[src/rtl/shift_pkg.sv]
// Shared definitions for the serial deserializer: FSM states, bit-order
// encodings and the default frame width.
package shift_pkg;

   // Receiver states: waiting for a start bit, collecting data, checking stop
   typedef enum logic [1:0] {
      IDLE = 2'd0,
      DATA = 2'd1,
      STOP = 2'd2
   } state_t;

   // Bit-order selection as sampled from the dir input
   localparam logic DIR_MSB = 1'b0;
   localparam logic DIR_LSB = 1'b1;

   // Default number of data bits per frame
   localparam int WIDTH_DEFAULT = 4;

endpackage

[src/rtl/deser_hold.sv]
// Output holding register with a valid/ready handshake. A delivered word is
// accepted when the register is empty or being drained in the same cycle;
// otherwise the new word is dropped and an overrun pulse is raised.
module deser_hold
   import shift_pkg::*;
#(
   parameter int WIDTH = WIDTH_DEFAULT
) (
   input  logic             clk,
   input  logic             rst,
   input  logic             deliver_i,
   input  logic [WIDTH-1:0] word_i,
   input  logic             ready_i,
   output logic [WIDTH-1:0] dout_o,
   output logic             valid_o,
   output logic             overrun_o
);

   logic [WIDTH-1:0] dout_q, dout_d;
   logic             valid_q, valid_d;
   logic             ovr_q, ovr_d;

   // Next-state of the holding register: load, drop-with-overrun, or drain
   always_comb begin
      dout_d  = dout_q;
      valid_d = valid_q;
      ovr_d   = 1'b0;
      if (deliver_i) begin
         if (!valid_q || ready_i) begin
            dout_d  = word_i;
            valid_d = 1'b1;
         end else begin
            ovr_d = 1'b1;
         end
      end else if (valid_q && ready_i) begin
         valid_d = 1'b0;
      end
   end

   // Holding register state, cleared asynchronously
   always_ff @(posedge clk or negedge rst) begin
      if (!rst) begin
         dout_q  <= '0;
         valid_q <= 1'b0;
         ovr_q   <= 1'b0;
      end else begin
         dout_q  <= dout_d;
         valid_q <= valid_d;
         ovr_q   <= ovr_d;
      end
   end

   assign dout_o    = dout_q;
   assign valid_o   = valid_q;
   assign overrun_o = ovr_q;

endmodule

[src/rtl/shift_deser.sv]
// Serial-to-parallel deserializer: start bit, WIDTH data bits in a per-frame
// selectable bit order, then a stop bit. Good frames are handed to the
// holding register; bad stop bits raise a one-cycle frame error.
module shift_deser
   import shift_pkg::*;
#(
   parameter int WIDTH = WIDTH_DEFAULT
) (
   input  logic             clk,
   input  logic             rst,
   input  logic             sin,
   input  logic             bit_en,
   input  logic             dir,
   input  logic             dout_ready,
   output logic [WIDTH-1:0] dout,
   output logic             dout_valid,
   output logic             busy,
   output logic             frame_err,
   output logic             overrun
);

   localparam int CNT_W = $clog2(WIDTH);
   localparam logic [CNT_W-1:0] CNT_LAST = CNT_W'(WIDTH - 1);

   state_t           state_q;
   logic [CNT_W-1:0] cnt_q;
   logic [WIDTH-1:0] shreg_q;
   logic             dir_q;
   logic             busy_q;
   logic             ferr_q;
   logic             deliver;

   // A good stop bit hands the assembled word over on the same edge
   assign deliver = (state_q == STOP) && bit_en && sin;

   // Receive FSM with counter, shift register and registered status outputs
   always_ff @(posedge clk or negedge rst) begin
      if (!rst) begin
         state_q <= IDLE;
         cnt_q   <= '0;
         shreg_q <= '0;
         dir_q   <= DIR_MSB;
         busy_q  <= 1'b0;
         ferr_q  <= 1'b0;
      end else begin
         ferr_q <= 1'b0;
         if (bit_en) begin
            case (state_q)
               IDLE: begin
                  if (!sin) begin
                     state_q <= DATA;
                     cnt_q   <= '0;
                     dir_q   <= dir;
                     busy_q  <= 1'b1;
                  end
               end
               DATA: begin
                  if (dir_q == DIR_MSB) begin
                     shreg_q <= {shreg_q[WIDTH-2:0], sin};
                  end else begin
                     shreg_q <= {sin, shreg_q[WIDTH-1:1]};
                  end
                  // Counter parks on the last index; the frame moves on to STOP
                  if (cnt_q == CNT_LAST) begin
                     state_q <= STOP;
                  end else begin
                     cnt_q <= cnt_q + CNT_W'(1);
                  end
               end
               STOP: begin
                  state_q <= IDLE;
                  busy_q  <= 1'b0;
                  ferr_q  <= !sin;
               end
               default: begin
                  state_q <= IDLE;
                  busy_q  <= 1'b0;
               end
            endcase
         end
      end
   end

   deser_hold #(
      .WIDTH(WIDTH)
   ) u_hold (
      .clk       (clk),
      .rst       (rst),
      .deliver_i (deliver),
      .word_i    (shreg_q),
      .ready_i   (dout_ready),
      .dout_o    (dout),
      .valid_o   (dout_valid),
      .overrun_o (overrun)
   );

   assign busy      = busy_q;
   assign frame_err = ferr_q;

endmodule

[config.mk]
export PLATFORM = asap7
export DESIGN_NAME = shift_deser
export DESIGN_NICKNAME = d
export VERILOG_FILES = /design/src/rtl/shift_pkg.sv /design/src/rtl/deser_hold.sv /design/src/rtl/shift_deser.sv
export SDC_FILE = /design/constraint.sdc
export NUM_CORES = 1
export LEC_CHECK = 0
export ABC_CLOCK_PERIOD_IN_PS = 300
export BUFFER_PORTS_ARGS = -buffer_cell BUFx3_ASAP7_75t_R
export CAP_MARGIN = 20
export CORE_UTILIZATION = 60
export CORNER = BC
export DETAILED_ROUTE_END_ITERATION = 7
export PLACE_DENSITY = 0.92
export SLEW_MARGIN = 10
export SYNTH_ARGS = -nofsm -noshare
export SYNTH_HDL_FRONTEND = slang
export SYNTH_SLANG_ARGS = --single-unit
[constraint.sdc]
# times in ps, capacitances in fF
create_clock -name clk -period 300 [get_ports clk]
set_clock_uncertainty 15 [all_clocks]
set_input_delay 75 -clock clk [delete_from_list [all_inputs] [get_ports clk]]
set_output_delay 75 -clock clk [all_outputs]
set_load 0.5 [all_outputs]
# Yosys cells after proc, flatten, opt, wreduce, memory -nomap -nowiden
# Cells that the tools add are included.
# Widths: inputs -> output; s select.
classes:
  n_addsub: 1
  n_mul: 0
  div: 0
  order_cmp: 0
  eq_ne: 7
  shift: 0
  muxes: 16
  n_bitwise: 2
  reduce_logical: 16
op_table:
  columns: ["cell", "count"]
  rows:
  - ["$reduce_and 3->1", 3]
  - ["$mux 1", 8]
  - ["$mux 2", 4]
  - ["$pmux 2 s2", 2]
  - ["$ne 2x2->1 const B", 3]
  - ["$reduce_and 2->1", 3]
  - ["$eq 2x2->1 const B", 2]
  - ["$mux 4", 1]
  - ["$reduce_and 4->1", 1]
  - ["$reduce_bool 2->1", 2]
  - ["$logic_and 1x1->1", 3]
  - ["$add 2x1->2 const B", 1]
  - ["$eq 2x1->1 const B", 1]
  - ["$logic_not 1->1", 2]
  - ["$logic_not 2->1", 1]
  - ["$ne 2x1->1 const B", 1]
  - ["$not 1->1", 2]
  - ["$pmux 1 s2", 1]
  - ["$logic_or 1x1->1", 1]
totals:
  ff_bits: 17
  latch_bits: 0
  ram_bits: 0
  rom_bits: 0
  input_bits: 6
  output_inout_bits: 8
  elab_cells: 51
  memories: 0

# Logic depth before layout (Yosys ltp)
# Gate-level depths: netlist of the first run.
depth:
  ltp_word: 5
  mapped_depth: 4
  mapped_depth_nobuf: 3

# By module
# Synthesis of the first run repeated with hierarchy kept, for this count alone.
unflattened:
  hier_cells: 89
  hier_area_um2: 12.772
by_module_without_submodules:
  columns: ["mod", "n_inst", "cells_per_inst", "area_each_um2", "seq_area_each_um2"]
  rows:
  - ["shift_deser", 1, 64, 8.908, 4.170]
  - ["deser_hold", 1, 25, 3.864, 2.274]

# Worst setup path after synthesis of the first run
# OpenSTA, ideal clock, no wires.
synth_path:
  path_type: "input to register"
  from: "in bit_en"
  to: "reg state_q[1]"
  arrival_ps: 137.8
  required_ps: 270.0
  path_slack_ps: 132.2
  path_stages: 4
  cell_sequence: "BUFx6f > INVx2 > OR5x1 > OAI21x1"
synth_via:
  elab_chain_len: 1
synth_lines:
  columns: ["element", "line_no", "rtl"]
  rows:
  - ["start: declaration", "shift_deser.sv:12", "input logic bit_en,"]
  - ["$reduce_and 3->1 (no line)", null, null]
  - ["end signal: assignment", "shift_deser.sv:39", "state_q <= IDLE;"]
  - ["end signal: assignment", "shift_deser.sv:51", "state_q <= DATA;"]
  - ["end signal: assignment", "shift_deser.sv:65", "state_q <= STOP;"]
  - ["end: declaration", "shift_deser.sv:25", "state_t state_q;"]
# No other way between the ends.
# A chain may end at the register's enable or synchronous reset.

# Final worst setup path of the first run
layout_path:
  from: "reg u_hold.valid_q, in the netlist u_hold.valid_o"
  to: "out dout_valid"
layout_lines:
  columns: ["element", "line_no", "rtl"]
  rows:
  - ["start: declaration", "deser_hold.sv:20", "logic valid_q, valid_d;"]
  - ["start signal: assignment", "deser_hold.sv:48", "valid_q <= valid_d;"]
  - ["end: declaration", "shift_deser.sv:16", "output logic dout_valid,"]
# No word-level cell between the ends.

==> flow_metrics.env, run 1 <==
export IMPL_cts_hold_buf=0
export IMPL_final_cell_mix="DFFASRHQNx1, TIEHIx1, INVx1"
export IMPL_track_usage_pct=6.68
export IMPL_die_y_um=6.71
export IMPL_synth_distinct_cells=27
export IMPL_crit_path_top_delay_cell="DFFASRHQNx1"
export IMPL_synth_simple_area_share_pct=21.9
export IMPL_hp_class="in -> async"
export IMPL_postCtsResizedCells=0
export IMPL_synthAdderAreaFrac_pct=0
export IMPL_first_global_vias=848
export IMPL_cp_max_fo=3
export IMPL_peakVddDrop_v=0.00820
export IMPL_synth_compound_area_share_pct=19.5
export IMPL_dpl_cell_area_um2=15.7
export IMPL_grt_overflow=0
export IMPL_synth_xor_area_share_pct=0
export IMPL_synth_area_leaders="DFFASRHQNx1, OA21x2, INVx1"
export IMPL_fin_util_pct=75.6
export IMPL_clk_latency_ps=33
export IMPL_cts_made_buffers=3
export IMPL_cts_tree="built"
export IMPL_vias=926
export IMPL_cts_setup_buffers=0
export IMPL_max_slew_margin_pct=72.8
export IMPL_finalNonFillerCells=154
export IMPL_wirelength_um=217
export IMPL_dpl_hpwl_um=168
export IMPL_crit_type="reg -> out"
export IMPL_ys_flop_type="DFFASRHQNx1"
export IMPL_dieArea_um2=45.0
export IMPL_root_buffer="BUFx2"
export IMPL_drt_iter0_markers=17
export IMPL_syn_avg_cell_area_um2=0.146
export IMPL_via_per_inst=6.01
export IMPL_grt_max_degree=18
export IMPL_synth_seq_cells=17
export IMPL_cp_slowest_stage_delay_ps=51
export IMPL_fin_setup_tns_ps=0
export IMPL_drive_gt1_share_pct=35.8
export IMPL_required_ps=210
export IMPL_p_leak_uw=0.00720
export IMPL_gp_congestion=0.469
export IMPL_final_area_um2=16.1
export IMPL_clock_path_buffers=2
export IMPL_power_density_nw_per_um2=26500
export IMPL_synth_seq_area_share_pct=48.5
export IMPL_coreArea_um2=21.3
export IMPL_p_clk_share_pct=14.8
export IMPL_grt_pass1_wl_um=368
export IMPL_drv_cap=0
export IMPL_start_kind="flip-flop"
export IMPL_p_switching_uw=153
export IMPL_switching_share_pct=35.9
export IMPL_synthesis_instances=91
export IMPL_ys_warn_count=1
export IMPL_drt_pass1_iter_count=2
export IMPL_area_growth_pct=21.2
export IMPL_finalSetupViolations=0
export IMPL_period_minus_slack_ps=197
export IMPL_remaining_drc_errors=0
export IMPL_rsz0062_at_grt="false"
export IMPL_chipWidth_um=6.71
export IMPL_postRouteAntennaNets=0
export IMPL_fmax_mhz=5090
export IMPL_io_pins=14
export IMPL_synth_comb_area_leader="simple AND/OR/NAND/NOR gates"
export IMPL_finalHoldViolCount=0
export IMPL_synth_top_cell_area_share_pct=48.5
export IMPL_endpoint_kind="output port"
export IMPL_seq_power_share_pct=43.0
export IMPL_synth_largest_area_cell="DFFASRHQNx1"
export IMPL_diodes=0
export IMPL_tightest_slew_ps=86.9
export IMPL_synthArstFlopShare_pct=100
export IMPL_slew_viol_final=0
export IMPL_clkTransAtPathRegs_ps=22
export IMPL_status="finished, final reports clean"
export IMPL_dp_cells=150
export IMPL_final_nets=127
export IMPL_p_int_uw=274
export IMPL_path_cells="INVx1, BUFx3"
export IMPL_pwr_share_comb_pct=42.2
export IMPL_finalCritPeriodShare_pct=65.5
export IMPL_portBuffers=13
export IMPL_wire_per_inst_um=1.41
export IMPL_num_rows=17
export IMPL_cts_sinks=17
export IMPL_ctsHtreeMaxLevel=1
export IMPL_syn_area_um2=13.3
export IMPL_arrival_ps=107
export IMPL_start_util_pct=62.4
==> worst paths after layout <==
path | from | endpoint | slack, ps | cells after the start
worst max-delay path | u_hold.valid_o | dout_valid | 103 | 2
worst min-delay path | rst | u_hold.overrun_o | 24 | 1
worst max register to register | state_q[0] | busy | 109 | 3
worst min register to register | busy | busy | 28 | 1
max in group asynchronous | rst | shreg_q[3] | 233 | 1
min in group clk | busy | busy | 28 | 1
==> power by group through the flow <==
stage	Combinational [µW]	Sequential (µW)	Clock, µW
2_1_floorplan	176	161	0
5_1_grt	188	186	66.0
4_1_cts	180	183	63.4
3_5_place_dp	179	185	0
6_report	180	183	63.2
3_3_place_gp	177	184	0
==> stage by stage <==
stage	power [µW]	hold WS, ps	setup WS [ps]
CTS	426	24.7	103
global placement	360	24.8	116
floorplan	336	23.3	132
finish	427	23.9	103
detailed placement	365	27.4	114
global route	440	22.9	99.6
==> state kept, by name, indices dropped and copies added (netlist names) <==
register / count
state_q: 2
shreg_q: 4
u_hold.valid_o: 1
u_hold.dout_o: 4
u_hold.overrun_o: 1
cnt_q: 2
frame_err: 1
dir_q: 1
busy: 1
==> final cells by class <==
cell class	count	area, µm²
Fill cell	93	5.21
Tap cell	34	0.991
Timing Repair Buffer	13	1.14
Sequential cell	17	6.44
Tie cell	17	0.744
Clock buffer	4	0.452
Multi-Input combinational cell	51	5.51
Inverter	18	0.831
==> critical path: cells and delay by family, from the launching register on <==
family   cells  cell delay, ps
buf+inv      2              23
flops        1              51
==> layer usage <==
metal,vias to the layer above,track usage (%),wire (µm)
M4,14,2.53,26
M7,-,0,0
M2,486,14.0,68
M5,0,2.89,9
M3,76,13.4,112
M1,350,-,-
M6,0,0,0
==> synthesized netlist by cell type, types with 2 or more instances <==
| cell type | number |
|---|---|
| BUFx6f | 2 |
| AND4x1 | 2 |
| NAND2x1 | 3 |
| OR4x1 | 2 |
| OR2x2 | 2 |
| AO21x2 | 3 |
| AND2x2 | 4 |
| AO21x1 | 3 |
| DFFASRHQNx1 | 17 |
| OR3x1 | 2 |
| AOI21x1 | 2 |
| NOR2x1 | 3 |
| AOI22x1 | 2 |
| OR5x1 | 5 |
| INVx1 | 16 |
| OA21x2 | 11 |
| BUFx3 | 2 |
==> cells by family (layout without fill, tap and decap cells) <==
family                 count (synthesis)  count (layout)
buffers and inverters                 22              35
DFF                                   17              17
AOI/OAI and AO/OA                     24              24
and+or+nand+nor                       27              27
other                                  1              17
Power figures use the tool's default switching activity.
==> run 2, diff against run 1 <==
--- a/config.mk
+++ b/config.mk
@@ -5,13 +5,13 @@
 export SDC_FILE = /design/constraint.sdc
 export NUM_CORES = 1
 export LEC_CHECK = 0
-export ABC_CLOCK_PERIOD_IN_PS = 300
+export ABC_CLOCK_PERIOD_IN_PS = 160
 export BUFFER_PORTS_ARGS = -buffer_cell BUFx3_ASAP7_75t_R
 export CAP_MARGIN = 20
-export CORE_UTILIZATION = 60
+export CORE_UTILIZATION = 50
 export CORNER = BC
 export DETAILED_ROUTE_END_ITERATION = 7
-export PLACE_DENSITY = 0.92
+export PLACE_DENSITY = 0.83
 export SLEW_MARGIN = 10
 export SYNTH_ARGS = -nofsm -noshare
 export SYNTH_HDL_FRONTEND = slang
==> constraint.sdc (replaced) <==
# times in ps, capacitances in fF
create_clock -name clk -period 160 [get_ports clk]
set_clock_uncertainty 15 [all_clocks]
set_input_delay 40 -clock clk [delete_from_list [all_inputs] [get_ports clk]]
set_output_delay 40 -clock clk [all_outputs]
set_load 0.5 [all_outputs]
==> flow_metrics.env, run 2 (synthesized netlist as in run 1, its figures left out) <==
export IMPL_total_power_uw=801
export IMPL_die_y_um=7.16
export IMPL_clock_path_buffers=2
export IMPL_drv_cap=0
export IMPL_grt_pass1_wl_um=392
export IMPL_cts_made_buffers=3
export IMPL_remaining_drc_errors=0
export IMPL_m3WireLength_um=105
export IMPL_wirelength_m2_um=74
export IMPL_finalHoldViolCount=0
export IMPL_wire_per_inst_um=1.29
export IMPL_final_nets=133
export IMPL_gp_congestion=0.484
export IMPL_finalCritPeriodShare_pct=96.1
export IMPL_crit_type="reg -> out"
export IMPL_ctsHtreeMaxLevel=1
export IMPL_hp_class="in -> async"
export IMPL_cp_max_fo=2
export IMPL_endpoint_kind="output port"
export IMPL_dp_cells=154
export IMPL_chipWidth_um=7.16
export IMPL_start_kind="flip-flop"
export IMPL_reg2reg_to="u_hold.dout_o[0]"
export IMPL_route_m4_wl_um=23
export IMPL_clk_latency_ps=32
export IMPL_fmax_mhz=6500
export IMPL_period_minus_slack_ps=154
export IMPL_multi_input_area_um2=5.51
export IMPL_track_usage_pct=5.87
export IMPL_root_buffer="BUFx2"
export IMPL_clkTransAtPathRegs_ps=21
export IMPL_dpl_hpwl_um=162
export IMPL_finalNonFillerCells=162
export IMPL_postRouteAntennaNets=0
export IMPL_rsz0062_at_grt="false"
export IMPL_drt_pass1_iter_count=2
export IMPL_cts_sinks=17
export IMPL_required_ps=105
export IMPL_regArea_um2=6.44
export IMPL_via_per_inst=5.78
export IMPL_fillers=133
export IMPL_coreArea_um2=24.9
export IMPL_finalSetupViolations=0
export IMPL_fin_setup_tns_ps=0
export IMPL_slew_viol_final=0
export IMPL_first_global_vias=913
export IMPL_cts_tree="built"
export IMPL_postCtsResizedCells=0
export IMPL_dieArea_um2=51.2
export IMPL_num_rows=18
export IMPL_status="finished, final reports clean"
export IMPL_ff2ff_setup_slack_ps=9
export IMPL_r2r_start="u_hold.valid_o"
export IMPL_io_pins=14
export IMPL_dpl_cell_area_um2=16.0
export IMPL_max_slew_margin_pct=83.6
export IMPL_portBuffers=13
export IMPL_peakVddDrop_v=0.0171
export IMPL_diodes=0
export IMPL_grt_max_degree=18
export IMPL_final_cell_mix="DFFASRHQNx1, TIEHIx1, INVx1, BUFx3, OA21x2"
export IMPL_ff2ff_path_depth=4
export IMPL_vias=936
export IMPL_area_growth_pct=25.1
export IMPL_arrival_ps=99
export IMPL_final_area_um2=16.6
export IMPL_p_leak_uw=0.00772
export IMPL_grt_overflow=0
export IMPL_power_density_nw_per_um2=48100
export IMPL_wirelength_um=209
export IMPL_drive_gt1_share_pct=38.9
export IMPL_tightest_slew_ps=52.6
export IMPL_start_util_pct=53.3
export IMPL_drt_iter0_markers=19
run 2: changes by cell type in the layout (fill, tap and decap cells not counted), sizes merged:
| cell | change |
|---|---|
| BUF | +6 |
run 2: worst max-delay path by stage:
stage / startpoint / endpoint / cells after the start
finish: busy / busy / 2
global route: busy / busy / 2
CTS: state_q[1] / shreg_q[1] / 3
detailed placement: state_q[1] / u_hold.dout_o[3] / 3
global placement: state_q[1] / shreg_q[1] / 3
floorplan: state_q[0] / state_q[1] / 3
run 2: what timing repair did:
action,4_1_cts,5_1_grt
setup buffers,1,2
endpoints found under the setup margin,1,7
hold buffers,1,0
endpoints found under the hold margin,17,0
run 2: critical path, cell delays in order (launching register included):
cell and delay, ps:
DFFASRHQNx1 46, INVx1 9, BUFx3 12
run 2: power breakdown:
group / switching [µW] / total (µW) / internal, µW
registers: 57.8 / 309 / 251
logic: 182 / 411 / 228
clock network: 47.9 / 81.3 / 33.4
run 2: layout make-up:
type,instances,share of cell area (%)
Multi-Input combinational cell,51,33.1
Timing Repair Buffer,19,10.6
Inverter,18,5.00
Clock buffer,4,1.75
Tap cell,36,6.31
Tie cell,17,4.47
Sequential cell,17,38.7
run 2: through the flow:
step                hold WS [ps]  utilization, %  setup slack [ps]
finish                      2.14            66.7              6.26
global route                1.62            66.7              1.16
CTS                         2.41            65.8              1.82
detailed placement          26.0            64.0              5.15
global placement            24.9            64.0              8.82
floorplan                   8.10               -              17.9
run 2: layer usage:
layer	up-vias	track usage (%)	part of all wire, %
M4	8	2.48	11
M7	-	0	0
M6	0	0	0
M2	503	12.2	35
M5	0	2.03	1.9
M1	362	-	-
M3	63	12.1	50
==> run 3, diff against run 2 <==
--- a/config.mk
+++ b/config.mk
@@ -11,6 +11,7 @@
 export CORE_UTILIZATION = 50
 export CORNER = BC
 export DETAILED_ROUTE_END_ITERATION = 7
+export MAX_ROUTING_LAYER = M5
 export PLACE_DENSITY = 0.83
 export SLEW_MARGIN = 10
 export SYNTH_ARGS = -nofsm -noshare
==> flow_metrics.env, run 3 (synthesized netlist as in run 1, its figures left out) <==
export IMPL_dpl_hpwl_um=167
export IMPL_peakVddDrop_v=0.0158
export IMPL_via_per_inst=5.58
export IMPL_portBuffers=13
export IMPL_endpoint_kind="output port"
export IMPL_finalHoldViolCount=0
export IMPL_start_util_pct=53.3
export IMPL_grt_pass1_wl_um=385
export IMPL_final_cell_mix="DFFASRHQNx1, TIEHIx1, INVx1, BUFx3, OA21x2"
export IMPL_coreArea_um2=24.9
export IMPL_dieArea_um2=51.2
export IMPL_drt_pass1_iter_count=3
export IMPL_ff2ff_path_depth=3
export IMPL_ctsHtreeMaxLevel=1
export IMPL_fin_util_pct=66.1
export IMPL_clk_latency_ps=32
export IMPL_finalSetupViolations=0
export IMPL_regArea_um2=6.44
export IMPL_remaining_drc_errors=0
export IMPL_first_global_vias=907
export IMPL_chipWidth_um=7.16
export IMPL_num_rows=18
export IMPL_drv_cap=0
export IMPL_grt_max_degree=18
export IMPL_cts_made_buffers=3
export IMPL_final_nets=132
export IMPL_cts_sinks=17
export IMPL_postRouteAntennaNets=0
export IMPL_tightest_slew_ps=53.2
export IMPL_finalNonFillerCells=161
export IMPL_track_usage_pct=7.57
export IMPL_reg2reg_to="shreg_q[2]"
export IMPL_drt_iter0_markers=19
export IMPL_drive_gt1_share_pct=38.4
export IMPL_dp_cells=154
export IMPL_finalCritPeriodShare_pct=97.3
export IMPL_clock_path_buffers=2
export IMPL_p_leak_uw=0.00755
export IMPL_gp_congestion=0.533
export IMPL_root_buffer="BUFx2"
export IMPL_max_slew_margin_pct=83.4
export IMPL_status="finished, final reports clean"
export IMPL_required_ps=105
export IMPL_diodes=0
export IMPL_slew_viol_final=0
export IMPL_r2r_start="state_q[1]"
export IMPL_worstSetupStartpoint="busy"
export IMPL_postCtsResizedCells=0
export IMPL_timing_hold_ws_ps=2.18
export IMPL_multi_input_area_um2=5.51
export IMPL_area_growth_pct=24.0
export IMPL_hp_class="in -> async"
export IMPL_fmax_mhz=6420
export IMPL_io_pins=14
export IMPL_total_power_uw=788
export IMPL_cts_tree="built"
export IMPL_ff2ff_setup_slack_ps=5
export IMPL_rsz0062_at_grt="false"
export IMPL_fillers=139
export IMPL_crit_type="reg -> out"
export IMPL_wire_per_inst_um=1.33
export IMPL_cp_max_fo=2
export IMPL_die_y_um=7.16
export IMPL_wirelength_um=214
export IMPL_clkTransAtPathRegs_ps=21
export IMPL_period_minus_slack_ps=156
export IMPL_grt_overflow=0
export IMPL_arrival_ps=101
export IMPL_power_density_nw_per_um2=47800
export IMPL_start_kind="flip-flop"
export IMPL_vias=899
export IMPL_fin_setup_tns_ps=0
run 3: area by class of cell:
class                      instances  area share (%)
clock buffer                       4            1.77
inverter                          18            5.04
multi-input combinational         51            33.4
sequential                        17            39.1
tap                               36            6.37
tie                               17            4.51
timing repair buffer              18            9.81
run 3: report_power, final:
group | switching, µW | internal (µW) | total (µW)
clock | 47.9 | 33.4 | 81.4
sequential | 68.8 | 251 | 320
combinational | 170 | 218 | 387
total | 286 | 502 | 788
run 3: worst max path at each step:
stage / cells after the start / slack, ps / end
5_1_grt: 2 / 0.5 / busy
2_1_floorplan: 3 / 18 / state_q[1]
3_3_place_gp: 3 / 9 / shreg_q[1]
6_report: 2 / 4 / busy
4_1_cts: 3 / 2 / shreg_q[2]
3_5_place_dp: 3 / 5 / u_hold.dout_o[3]
run 3: metal layers:
metal	wire (µm)	global-route usage [%]	part of all wire [%]	vias to the layer above
M1	-	-	-	360
M2	79	12.8	37	497
M3	113	12.2	53	37
M4	18	1.74	8.4	5
M5	2	1.52	0.93	0
M6	0	-	0	0
M7	0	-	0	-
run 3: worst max-delay path, cell delays in order (launching register included):
cell and delay (ps):
DFFASRHQNx1 47, INVx1 9, BUFx3 12
run 3: through the flow:
stage          worst slack [ps]  cell area, µm²
6_report                   4.35            16.5
3_3_place_gp               8.80            16.0
5_1_grt                   0.480            16.5
4_1_cts                    2.00            16.4
2_1_floorplan              17.9            14.0
3_5_place_dp               5.00            16.0
run 3: what timing repair did:
item / 4_1_cts / 5_1_grt
hold buffers: 1 / 0
endpoints found under the hold margin: 17 / 0
setup buffers: 1 / 1
endpoints found under the setup margin: 1 / 6
